### config.mk
export PLATFORM = ihp-sg13g2
export DESIGN_NAME = idct_apx_sched
export DESIGN_NICKNAME = d
export VERILOG_FILES = /design/src/rtl/idct_apx_sched.sv
export SDC_FILE = /design/constraint.sdc
export NUM_CORES = 1
export LEC_CHECK = 0
export CORE_MARGIN = 35
export CORE_UTILIZATION = 50
export DETAILED_ROUTE_END_ITERATION = 10
export DONT_BUFFER_PORTS = 1
export PLACE_DENSITY_LB_ADDON = 0.08
export SYNTH_ARGS = -nofsm -noshare
export SYNTH_HDL_FRONTEND = slang
export SYNTH_SLANG_ARGS = --single-unit
### constraint.sdc
create_clock -name clk -period 4.2 [get_ports clk]
set_clock_uncertainty 0.2 [all_clocks]
set_input_delay 0.63 -clock clk [delete_from_list [all_inputs] [get_ports clk]]
set_output_delay 0.63 -clock clk [all_outputs]
set_load 0.1 [all_outputs]
### src/rtl/idct_apx_sched.sv
// Run-level scheduler for the dct -> idct approximate-precision pipeline: sequences sample
// intake, tracks coefficient/pixel bursts, selects idct precision per block and bounds the drain.
module idct_apx_sched #(
  parameter int BLK_W     = 16,
  parameter int DRAIN_CYC = 16384
) (
  input  logic             clk,
  input  logic             reset,
  input  logic             go,
  input  logic             abort,
  input  logic [BLK_W-1:0] cfg_nblk,
  input  logic             cfg_apx_en,
  input  logic [BLK_W-1:0] cfg_apx_lo,
  input  logic [BLK_W-1:0] cfg_apx_hi,
  input  logic             dct_reading,
  input  logic             dct_done,
  input  logic             idct_done,
  output logic             dct_start,
  output logic             idct_racc,
  output logic             idct_rapx,
  output logic             pix_valid,
  output logic             coef_valid,
  output logic             busy,
  output logic             fin,
  output logic             timeout,
  output logic [BLK_W-1:0] blk_out
);
  localparam int            DW         = $clog2(DRAIN_CYC + 1);
  localparam logic [DW-1:0] DRAIN_LAST = DW'(DRAIN_CYC - 1);

  typedef enum logic [1:0] {IDLE, RUN, DRAIN, FIN} state_t;

  state_t           state_q, state_d;
  logic [BLK_W-1:0] nblk_q, nblk_d;
  logic [BLK_W-1:0] apx_lo_q, apx_lo_d;
  logic [BLK_W-1:0] apx_hi_q, apx_hi_d;
  logic             apx_en_q, apx_en_d;
  logic [5:0]       in_cnt_q, in_cnt_d;
  logic [BLK_W-1:0] blk_in_q, blk_in_d;
  logic [BLK_W-1:0] blk_coef_q, blk_coef_d;
  logic [BLK_W-1:0] blk_out_q, blk_out_d;
  logic [6:0]       coef_cnt_q, coef_cnt_d;
  logic [6:0]       pix_cnt_q, pix_cnt_d;
  logic [DW-1:0]    drain_cnt_q, drain_cnt_d;
  logic             rapx_q, rapx_d;
  logic             timeout_q, timeout_d;
  logic             dct_start_q, racc_q, busy_q, fin_q;

  logic             track, coef_edge, pix_last;

  // Burst length counter: clears outside a burst, saturates at 64.
  function automatic logic [6:0] sat_burst(input logic hit, input logic [6:0] cnt);
    if (!hit)              sat_burst = 7'd0;
    else if (cnt == 7'd64) sat_burst = cnt;
    else                   sat_burst = cnt + 7'd1;
  endfunction

  function automatic logic in_window(input logic en, input logic [BLK_W-1:0] lo,
                                     input logic [BLK_W-1:0] hi, input logic [BLK_W-1:0] k);
    in_window = en && (k >= lo) && (k < hi);
  endfunction

  assign track      = (state_q == RUN) || (state_q == DRAIN);
  assign coef_valid = track && dct_done && (coef_cnt_q < 7'd64);
  assign pix_valid  = track && idct_done && (pix_cnt_q < 7'd64);
  assign coef_edge  = track && dct_done && (coef_cnt_q == 7'd0);
  assign pix_last   = pix_valid && (pix_cnt_q == 7'd63);

  always_comb begin
    state_d     = state_q;
    nblk_d      = nblk_q;
    apx_lo_d    = apx_lo_q;
    apx_hi_d    = apx_hi_q;
    apx_en_d    = apx_en_q;
    in_cnt_d    = in_cnt_q;
    blk_in_d    = blk_in_q;
    blk_coef_d  = blk_coef_q;
    blk_out_d   = blk_out_q;
    drain_cnt_d = drain_cnt_q;
    rapx_d      = rapx_q;
    timeout_d   = timeout_q;
    coef_cnt_d  = sat_burst(track && dct_done, coef_cnt_q);
    pix_cnt_d   = sat_burst(track && idct_done, pix_cnt_q);

    // Precision is chosen from the pre-increment block index at the burst's first cycle.
    if (coef_edge) begin
      rapx_d = in_window(apx_en_q, apx_lo_q, apx_hi_q, blk_coef_q);
      if (blk_coef_q < nblk_q) blk_coef_d = blk_coef_q + 1'b1;
    end
    if (pix_last && (blk_out_q < nblk_q)) blk_out_d = blk_out_q + 1'b1;

    case (state_q)
      IDLE: begin
        if (go && (cfg_nblk != '0)) begin
          state_d     = RUN;
          nblk_d      = cfg_nblk;
          apx_en_d    = cfg_apx_en;
          apx_lo_d    = cfg_apx_lo;
          apx_hi_d    = cfg_apx_hi;
          in_cnt_d    = '0;
          blk_in_d    = '0;
          blk_coef_d  = '0;
          blk_out_d   = '0;
          drain_cnt_d = '0;
          timeout_d   = 1'b0;
        end
      end
      RUN: begin
        if (dct_reading) begin
          in_cnt_d = in_cnt_q + 6'd1;
          if (in_cnt_q == 6'd63) begin
            if (blk_in_q < nblk_q) blk_in_d = blk_in_q + 1'b1;
            if (blk_in_q == nblk_q - 1'b1) state_d = DRAIN;
          end
        end
      end
      DRAIN: begin
        drain_cnt_d = drain_cnt_q + 1'b1;
        if (blk_out_q == nblk_q) begin
          state_d = FIN;
        end else if (drain_cnt_q == DRAIN_LAST) begin
          timeout_d = 1'b1;
          state_d   = FIN;
        end
      end
      default: state_d = IDLE;
    endcase

    // Abort wins over everything; completed-block count and timeout survive it.
    if (abort) begin
      state_d     = IDLE;
      in_cnt_d    = '0;
      blk_in_d    = '0;
      blk_coef_d  = '0;
      coef_cnt_d  = '0;
      pix_cnt_d   = '0;
      drain_cnt_d = '0;
      blk_out_d   = blk_out_q;
      timeout_d   = timeout_q;
    end
    if ((state_d != RUN) && (state_d != DRAIN)) rapx_d = 1'b0;
  end

  always_ff @(posedge clk or posedge reset) begin
    if (reset) begin
      state_q     <= IDLE;
      nblk_q      <= '0;
      apx_lo_q    <= '0;
      apx_hi_q    <= '0;
      apx_en_q    <= 1'b0;
      in_cnt_q    <= '0;
      blk_in_q    <= '0;
      blk_coef_q  <= '0;
      blk_out_q   <= '0;
      coef_cnt_q  <= '0;
      pix_cnt_q   <= '0;
      drain_cnt_q <= '0;
      rapx_q      <= 1'b0;
      timeout_q   <= 1'b0;
      dct_start_q <= 1'b0;
      racc_q      <= 1'b1;
      busy_q      <= 1'b0;
      fin_q       <= 1'b0;
    end else begin
      state_q     <= state_d;
      nblk_q      <= nblk_d;
      apx_lo_q    <= apx_lo_d;
      apx_hi_q    <= apx_hi_d;
      apx_en_q    <= apx_en_d;
      in_cnt_q    <= in_cnt_d;
      blk_in_q    <= blk_in_d;
      blk_coef_q  <= blk_coef_d;
      blk_out_q   <= blk_out_d;
      coef_cnt_q  <= coef_cnt_d;
      pix_cnt_q   <= pix_cnt_d;
      drain_cnt_q <= drain_cnt_d;
      rapx_q      <= rapx_d;
      timeout_q   <= timeout_d;
      dct_start_q <= (state_d == RUN);
      racc_q      <= (state_d == IDLE);
      busy_q      <= (state_d == RUN) || (state_d == DRAIN);
      fin_q       <= (state_d == FIN);
    end
  end

  assign dct_start = dct_start_q;
  assign idct_racc = racc_q;
  assign idct_rapx = rapx_q;
  assign busy      = busy_q;
  assign fin       = fin_q;
  assign timeout   = timeout_q;
  assign blk_out   = blk_out_q;
endmodule
==> metrics.md, run 1 <==
| Metric | Value |
|---|---|
| Crit path kind | `reg -> out` |
| Max-fanout violation count | `1` |
| Post-Syn Area per Cell | `15.2 sq um` |
| Via count | `7055` |
| Simple-Gate Fraction of Synth Area | `0.266` |
| Layout fillers | `1650` |
| Initial Util | `0.518` |
| Synthesized flop and latch total | `140` |
| Min cycle time layout | `2.48 ns` |
| Startpoint Class | `flip-flop` |
| N_diodes | `0` |
| Final Power | `3.88 mW` |
| DRC Markers | `0` |
| Crit-path max FO | `8` |
| Cell area after synthesis | `15500 sq um` |
| Cts bufs inserted | `49` |
| Worst skew pair latency | `0.37 ns` |
| Mux cell area share after synthesis | `0.0479` |
| Ratio of cells with drive above 1 in the final layout | `0.0576` |
| Pin slew with the least headroom to its limit | `0.601 ns` |
| Number of global-route vias before repair | `7091` |
| Via/cell ratio | `6.55` |
| Main combinational cell family by area after synthesis | `simple AND/OR/NAND/NOR gates` |
| RR Startpoint | `blk_out[6]$_DFFE_PP0N_` |
| Leak pwr | `905 nW` |
| TAP cells | `0` |
| Post-Syn Nets | `1081` |
| Hold Crit Class | `reg -> reg` |
| Most common cell in the synthesized netlist | `dfrbpq_1` |
| DRT antenna net count | `0` |
| Clock Root Buffer | `buf_8` |
| Die area | `60600 sq um` |
| Crit path required time | `3.37 ns` |
| Compound-Gate Fraction of Synth Area | `0.113` |
| CTS resizes | `0` |
| Mapped Cells | `1025` |
| Failing checks | `fanout limit` |
| Clock-pin slew on the worst setup and hold paths | `0.02 ns` |
| Clock Sinks | `140` |
| Most instantiated cells after synthesis | `140 x dfrbpq_1, 94 x nor2_1, 85 x nand2_1, 85 x o21ai_1, 59 x inv_1` |
| Crit path DAT | `1.65 ns` |
| H-tree Lvls | `5` |
| Xor-xnor portion of the synthesized cell area | `0.0635` |
| # Max-Cap Violations | `0` |
| Min-delay src | `apx_hi_q[12]$_DFFE_PP0P_` |
| Detailed Place HPWL | `25.1 mm` |
| Post-synth top flop | `dfrbpq_1` |
| Final WL | `31.8 mm` |
| Peak VDD IR | `5.51 mV` |
| Port bufs | `0` |
| Final hold vios | `0` |
| Per-cell routed wire length | `29.5 microns` |
| Largest net degree at the start of global routing | `28` |
| Iteration-0 DRC Markers | `308` |
| Worst relative slew slack | `0.760` |
| Initial DRT Pass Iterations | `4` |
| Tcrit/Tclk final | `0.591` |
| Area leader, netlist | `dfrbpq_1` |
| Post-CTS Hold Fix Bufs | `0` |
| Global-route usage over all layers | `0.0687` |
| FMAX | `0.403 GHz` |
| Vert. Die Dim | `246 microns` |
| Placeable Area | `30000 sq um` |
| Sequential area share after synthesis | `0.442` |
| Endpoints failing setup | `0` |
| Run status | `finished, violations left` |
| Global-route wire length before repair | `48.6 mm` |
| Clock tree buffer depth | `3` |
| RSZ-0062 raised after global routing | `false` |
| Crit path capture type | `output pin` |
| Ys Warns | `1` |
| Remaining Overflow, GRT | `0` |
| Storage element area | `6860 sq um` |
| Fin nets | `1123` |
| Yosys top cell area share | `0.442` |
| I/O pins | `80` |
| Post-CTS setup buffers | `0` |
| Die X | `246 microns` |
| Top post-synthesis cells by area | `dfrbpq_1 44%, o21ai_1 5.0%, mux2_1 4.8%, nor2_1 4.4%, xor2_1 4.1%` |
| Initial antenna violation count | `0` |
| Power density cells | `230 nW/um^2` |
| Synth unique cells | `34` |
| Area of the multi-input gates | `7620 sq um` |
| CTS tree | `done` |
| CP Launch Point | `state_q[0]$_DFF_PP0_` |
| Fin. max-slew vios | `0` |
| Num rows | `45` |
| Area grow syn2layout | `8.82%` |
| RePlAce Congestion | `0.502` |
| Total negative slack | `0 ns` |
routing by layer:
layer   vias to the layer above  wire length, microns  track usage  part of all wire
Metal4                        4                   792     0.000420             0.025
Metal2                     3246                 17200        0.174              0.54
Metal5                        -                    21            0           0.00066
Metal1                     3681                     -            -                 -
Metal3                      124                 13800        0.107              0.43
placed cells by master, fill, tap and decap left out, drive strengths merged:
| cell type | instances |
|---|---|
| a21o | 5 |
| a21oi | 58 |
| a221oi | 19 |
| a22oi | 10 |
| and2 | 17 |
| and3 | 5 |
| and4 | 7 |
| buf | 122 |
| dfrbpq | 140 |
| inv | 71 |
| mux2 | 41 |
| nand2 | 85 |
| nand2b | 49 |
| nand3 | 55 |
| nand3b | 6 |
| nand4 | 22 |
| nor2 | 95 |
| nor2b | 44 |
| nor3 | 22 |
| nor4 | 28 |
| o21ai | 85 |
| or2 | 9 |
| or3 | 13 |
| or4 | 1 |
| xnor2 | 24 |
| xor2 | 44 |
area by class of cell:
class | count | share of cell area
flip-flops and latches | 140 | 0.406
multi-input cells | 744 | 0.451
clock buffers | 49 | 0.0890
inverters | 59 | 0.0190
clock inverters | 12 | 0.00386
repair buffers | 73 | 0.0313
logic make-up (layout without fill, tap and decap cells):
group                     count (synthesis)  after routing
AOI/OAI and AO/OA                       177            177
xor gates and xnor gates                 68             68
buffers and inverters                   141            193
DFF                                     140            140
muxes                                    41             41
and+or+nand+nor                         458            458
path summary, 6_finish.rpt:
check,end,slack [ns],cells past startpoint
min,apx_hi_q[12]$_DFFE_PP0P_,0.11,2
max,pix_valid,1.72,4
max in group asynchronous,apx_hi_q[1]$_DFFE_PP0P_,2.44,5
max reg2reg,blk_out[4]$_DFFE_PP0N_,1.82,9
min reg2reg,apx_hi_q[12]$_DFFE_PP0P_,0.11,2
min in group asynchronous,drain_cnt_q[0]$_DFFE_PP0P_,0.32,1
power breakdown:
part           total, mW  internal, mW  switching, mW
clock               1.63          1.14          0.488
combinational      0.292         0.127          0.165
sequential          1.97          1.89         0.0736
total               3.88          3.16          0.727
flip-flops by register name, summed over array words and instances, names as in the netlist, 2 cells and up:
signal and count:
coef_cnt_q 7, pix_cnt_q 7, blk_in_q 16, nblk_q 16, apx_lo_q 16, state_q 2, apx_hi_q 16, blk_coef_q 16
drain_cnt_q 15, blk_out 16, in_cnt_q 6
critical path, cell delays in order, from the launching register on:
cell and delay (ns):
dfrbpq_1 0.22, nor2b_1 0.35, nor2_1 0.18, nor3_2 0.15
buf_1 0.39
metrics by stage:
step / setup slack [ns] / utilization / hold slack, ns / cell area [sq um] / cells
floorplan: 0.773 / - / 0.0865 / 15500 / 1025
global placement: 1.58 / 0.512 / 0.113 / 15300 / 1016
detailed placement: 1.50 / 0.512 / 0.106 / 15300 / 1016
CTS: 1.68 / 0.564 / 0.112 / 16900 / 1077
global route: 1.54 / 0.564 / 0.120 / 16900 / 1077
finish: 1.72 / 0.564 / 0.110 / 16900 / 1077
(Power assumes the default switching activity.)
==> run 2, diff against run 1 <==
Clock period 4.2 ns to 2.2 ns, I/O delays scaled along.
==> run 2 against run 1 <==
Compared with the run above: the run still ends with fanout limit unresolved; hold slack worse by 0.077 ns; utilization rose by 4.2 points; combinational power is 130% higher; sequential share of layout area fell by 2.8 points; non-clock buffer count is 98 higher; critical path depth up 6; clock power rose by 90%; setup slack lost 1.6 ns; clock-buffer cell count unchanged; critical endpoint is now blk_coef_q[3]$_DFF_PP0_; largest cell class unchanged.
==> metrics.md, run 2 (synthesis gave the netlist of run 1 again) <==
| Metric | Value |
|---|---|
| Run status | `finished, violations left` |
| Remaining Overflow, GRT | `0` |
| Max stage delay cell, worst path | `nand4_1` |
| Leak pwr | `852 nW` |
| Max stage delay on crit path | `0.25 ns` |
| Via/cell ratio | `6.35` |
| Crit path capture type | `flip-flop` |
| I/O pins | `80` |
| Initial antenna violation count | `0` |
| Initial Util | `0.518` |
| Tcrit/Tclk final | `0.931` |
| Fin nets | `1221` |
| Startpoint Class | `flip-flop` |
| Number of global-route vias before repair | `7381` |
| RSZ-0062 raised after global routing | `false` |
| Area after DPL | `15600 sq um` |
| Final hold vios | `0` |
| FF-to-FF End | `blk_coef_q[3]$_DFF_PP0_` |
| Crit-path cells | `nor4_2 -> nand4_1 -> nor3_2 -> and3_2 -> and4_1 -> nor2_1 -> buf_2 -> buf_1 -> nand3b_1 -> a21oi_1` |
| Die X | `246 microns` |
| Min-delay src | `dct_reading` |
| Crit-path max FO | `8` |
| Final core occ | `0.606` |
| Hold Crit Class | `in -> reg` |
| WHS Endpoint | `in_cnt_q[0]$_DFFE_PP0P_` |
| Max-fanout violation count | `1` |
| Crit path kind | `reg -> reg` |
| Crit path required time | `2.26 ns` |
| Clock-pin slew on the worst setup and hold paths | `0.03 ns` |
| Total negative slack | `0 ns` |
| Initial DRT Pass Iterations | `5` |
| FMAX | `0.488 GHz` |
| Worst skew pair latency | `0.39 ns` |
| Fin. max-slew vios | `0` |
| Iteration-0 DRC Markers | `427` |
| Num rows | `45` |
| Final WL | `33.9 mm` |
| Placeable Area | `30000 sq um` |
| RR Startpoint | `coef_cnt_q[0]$_DFFE_PP0P_` |
| CP Launch Point | `coef_cnt_q[0]$_DFFE_PP0P_` |
| Peak VDD IR | `8.74 mV` |
| Reg2reg setup slack | `0.15 ns` |
| TAP cells | `0` |
| DRT antenna net count | `0` |
| Worst Hold Depth | `3` |
| Ratio of cells with drive above 1 in the final layout | `0.0638` |
| Detailed Place HPWL | `25.7 mm` |
| Port bufs | `0` |
| N_diodes | `0` |
| Clock Root Buffer | `buf_8` |
| DRC Markers | `0` |
| Final Cell Area | `18200 sq um` |
| Most frequent cells in the layout | `139 x dfrbpq_1, 108 x buf_1, 94 x nor2_1, 85 x nand2_1, 85 x o21ai_1` |
| Largest net degree at the start of global routing | `26` |
| Vert. Die Dim | `246 microns` |
| Min cycle time layout | `2.05 ns` |
| Crit path DAT | `2.11 ns` |
| Most common cell after layout, fill and taps aside | `dfrbpq_1` |
| Pin slew with the least headroom to its limit | `0.556 ns` |
| Power density cells | `413 nW/um^2` |
| Failing checks | `fanout limit` |
| Die area | `60600 sq um` |
| CTS tree | `done` |
| Endpoints failing setup | `0` |
| Area grow syn2layout | `16.9%` |
| R2R cell count | `10` |
| Global-route usage over all layers | `0.0736` |
| RePlAce Congestion | `0.503` |
| Global-route wire length before repair | `51.9 mm` |
| Clock tree buffer depth | `3` |
| H-tree Lvls | `5` |
| Worst relative slew slack | `0.778` |
| Clock Sinks | `140` |
| Cts bufs inserted | `49` |
| # Max-Cap Violations | `0` |
| Per-cell routed wire length | `28.9 microns` |
| Via count | `7462` |
[run 2: cell count changes in the layout (fill, tap and decap cells not counted), sizes merged]
| cell | delta |
|---|---|
| dlygate4sd3 | +54 |
| buf | +44 |
[run 2: worst max-delay path: cells and delay by family, from the launching register on]
kind | cells | cell delay (ns)
simple gates | 7 | 1.17
flops | 1 | 0.22
compound gates | 1 | 0.08
buf+inv | 2 | 0.25
[run 2: final cells by class]
class,count,area (sq um)
multi-input combinational,744,7640
clock inverter,12,65.3
fill,1564,11800
clock buffer,49,1500
sequential,140,6860
timing repair buffer,171,1760
inverter,59,323
[run 2: where the power goes]
part / internal [mW] / switching, mW
Sequential: 3.61 / 0.132
Combinational: 0.306 / 0.355
Clock: 2.17 / 0.917
Total: 6.09 / 1.40
[run 2: through the flow]
| step | total power, mW | std cells | hold slack [ns] | setup WS [ns] |
|---|---|---|---|---|
| floorplan | 4.21 | 1025 | 0.0865 | 0.00568 |
| global placement | 4.35 | 1055 | 0.0956 | 0.124 |
| detailed placement | 4.35 | 1055 | 0.102 | 0.0828 |
| CTS | 7.52 | 1170 | 0.0100 | 0.0773 |
| global route | 7.75 | 1175 | 0.0231 | 0.00465 |
| finish | 7.50 | 1175 | 0.0323 | 0.151 |
[run 2: worst max path at each step]
| stage | endpoint | depth (start not counted) |
|---|---|---|
| after floorplan | blk_out[9]$_DFFE_PP0N_ | 10 |
| after global placement | blk_coef_q[3]$_DFF_PP0_ | 10 |
| after detailed placement | blk_coef_q[3]$_DFF_PP0_ | 10 |
| after CTS | blk_coef_q[3]$_DFF_PP0_ | 10 |
| after global routing | blk_out[2]$_DFFE_PP0N_ | 9 |
| final | blk_coef_q[3]$_DFF_PP0_ | 10 |
[run 2: repair_timing]
action,in CTS,in global routing
setup buffers,0,0
hold buffers,54,0
endpoints found under the hold margin,91,0
gates resized for setup,0,3
endpoints found under the setup margin,0,7
[run 2: per-layer routing]
layer / routed length [microns] / share of wire / track usage / vias to the layer above
Metal2: 18300 / 0.54 / 0.186 / 3391
Metal1: - / - / - / 3891
Metal5: 28 / 0.00082 / 0 / -
Metal4: 1060 / 0.031 / 0.00147 / 5
Metal3: 14500 / 0.43 / 0.114 / 175
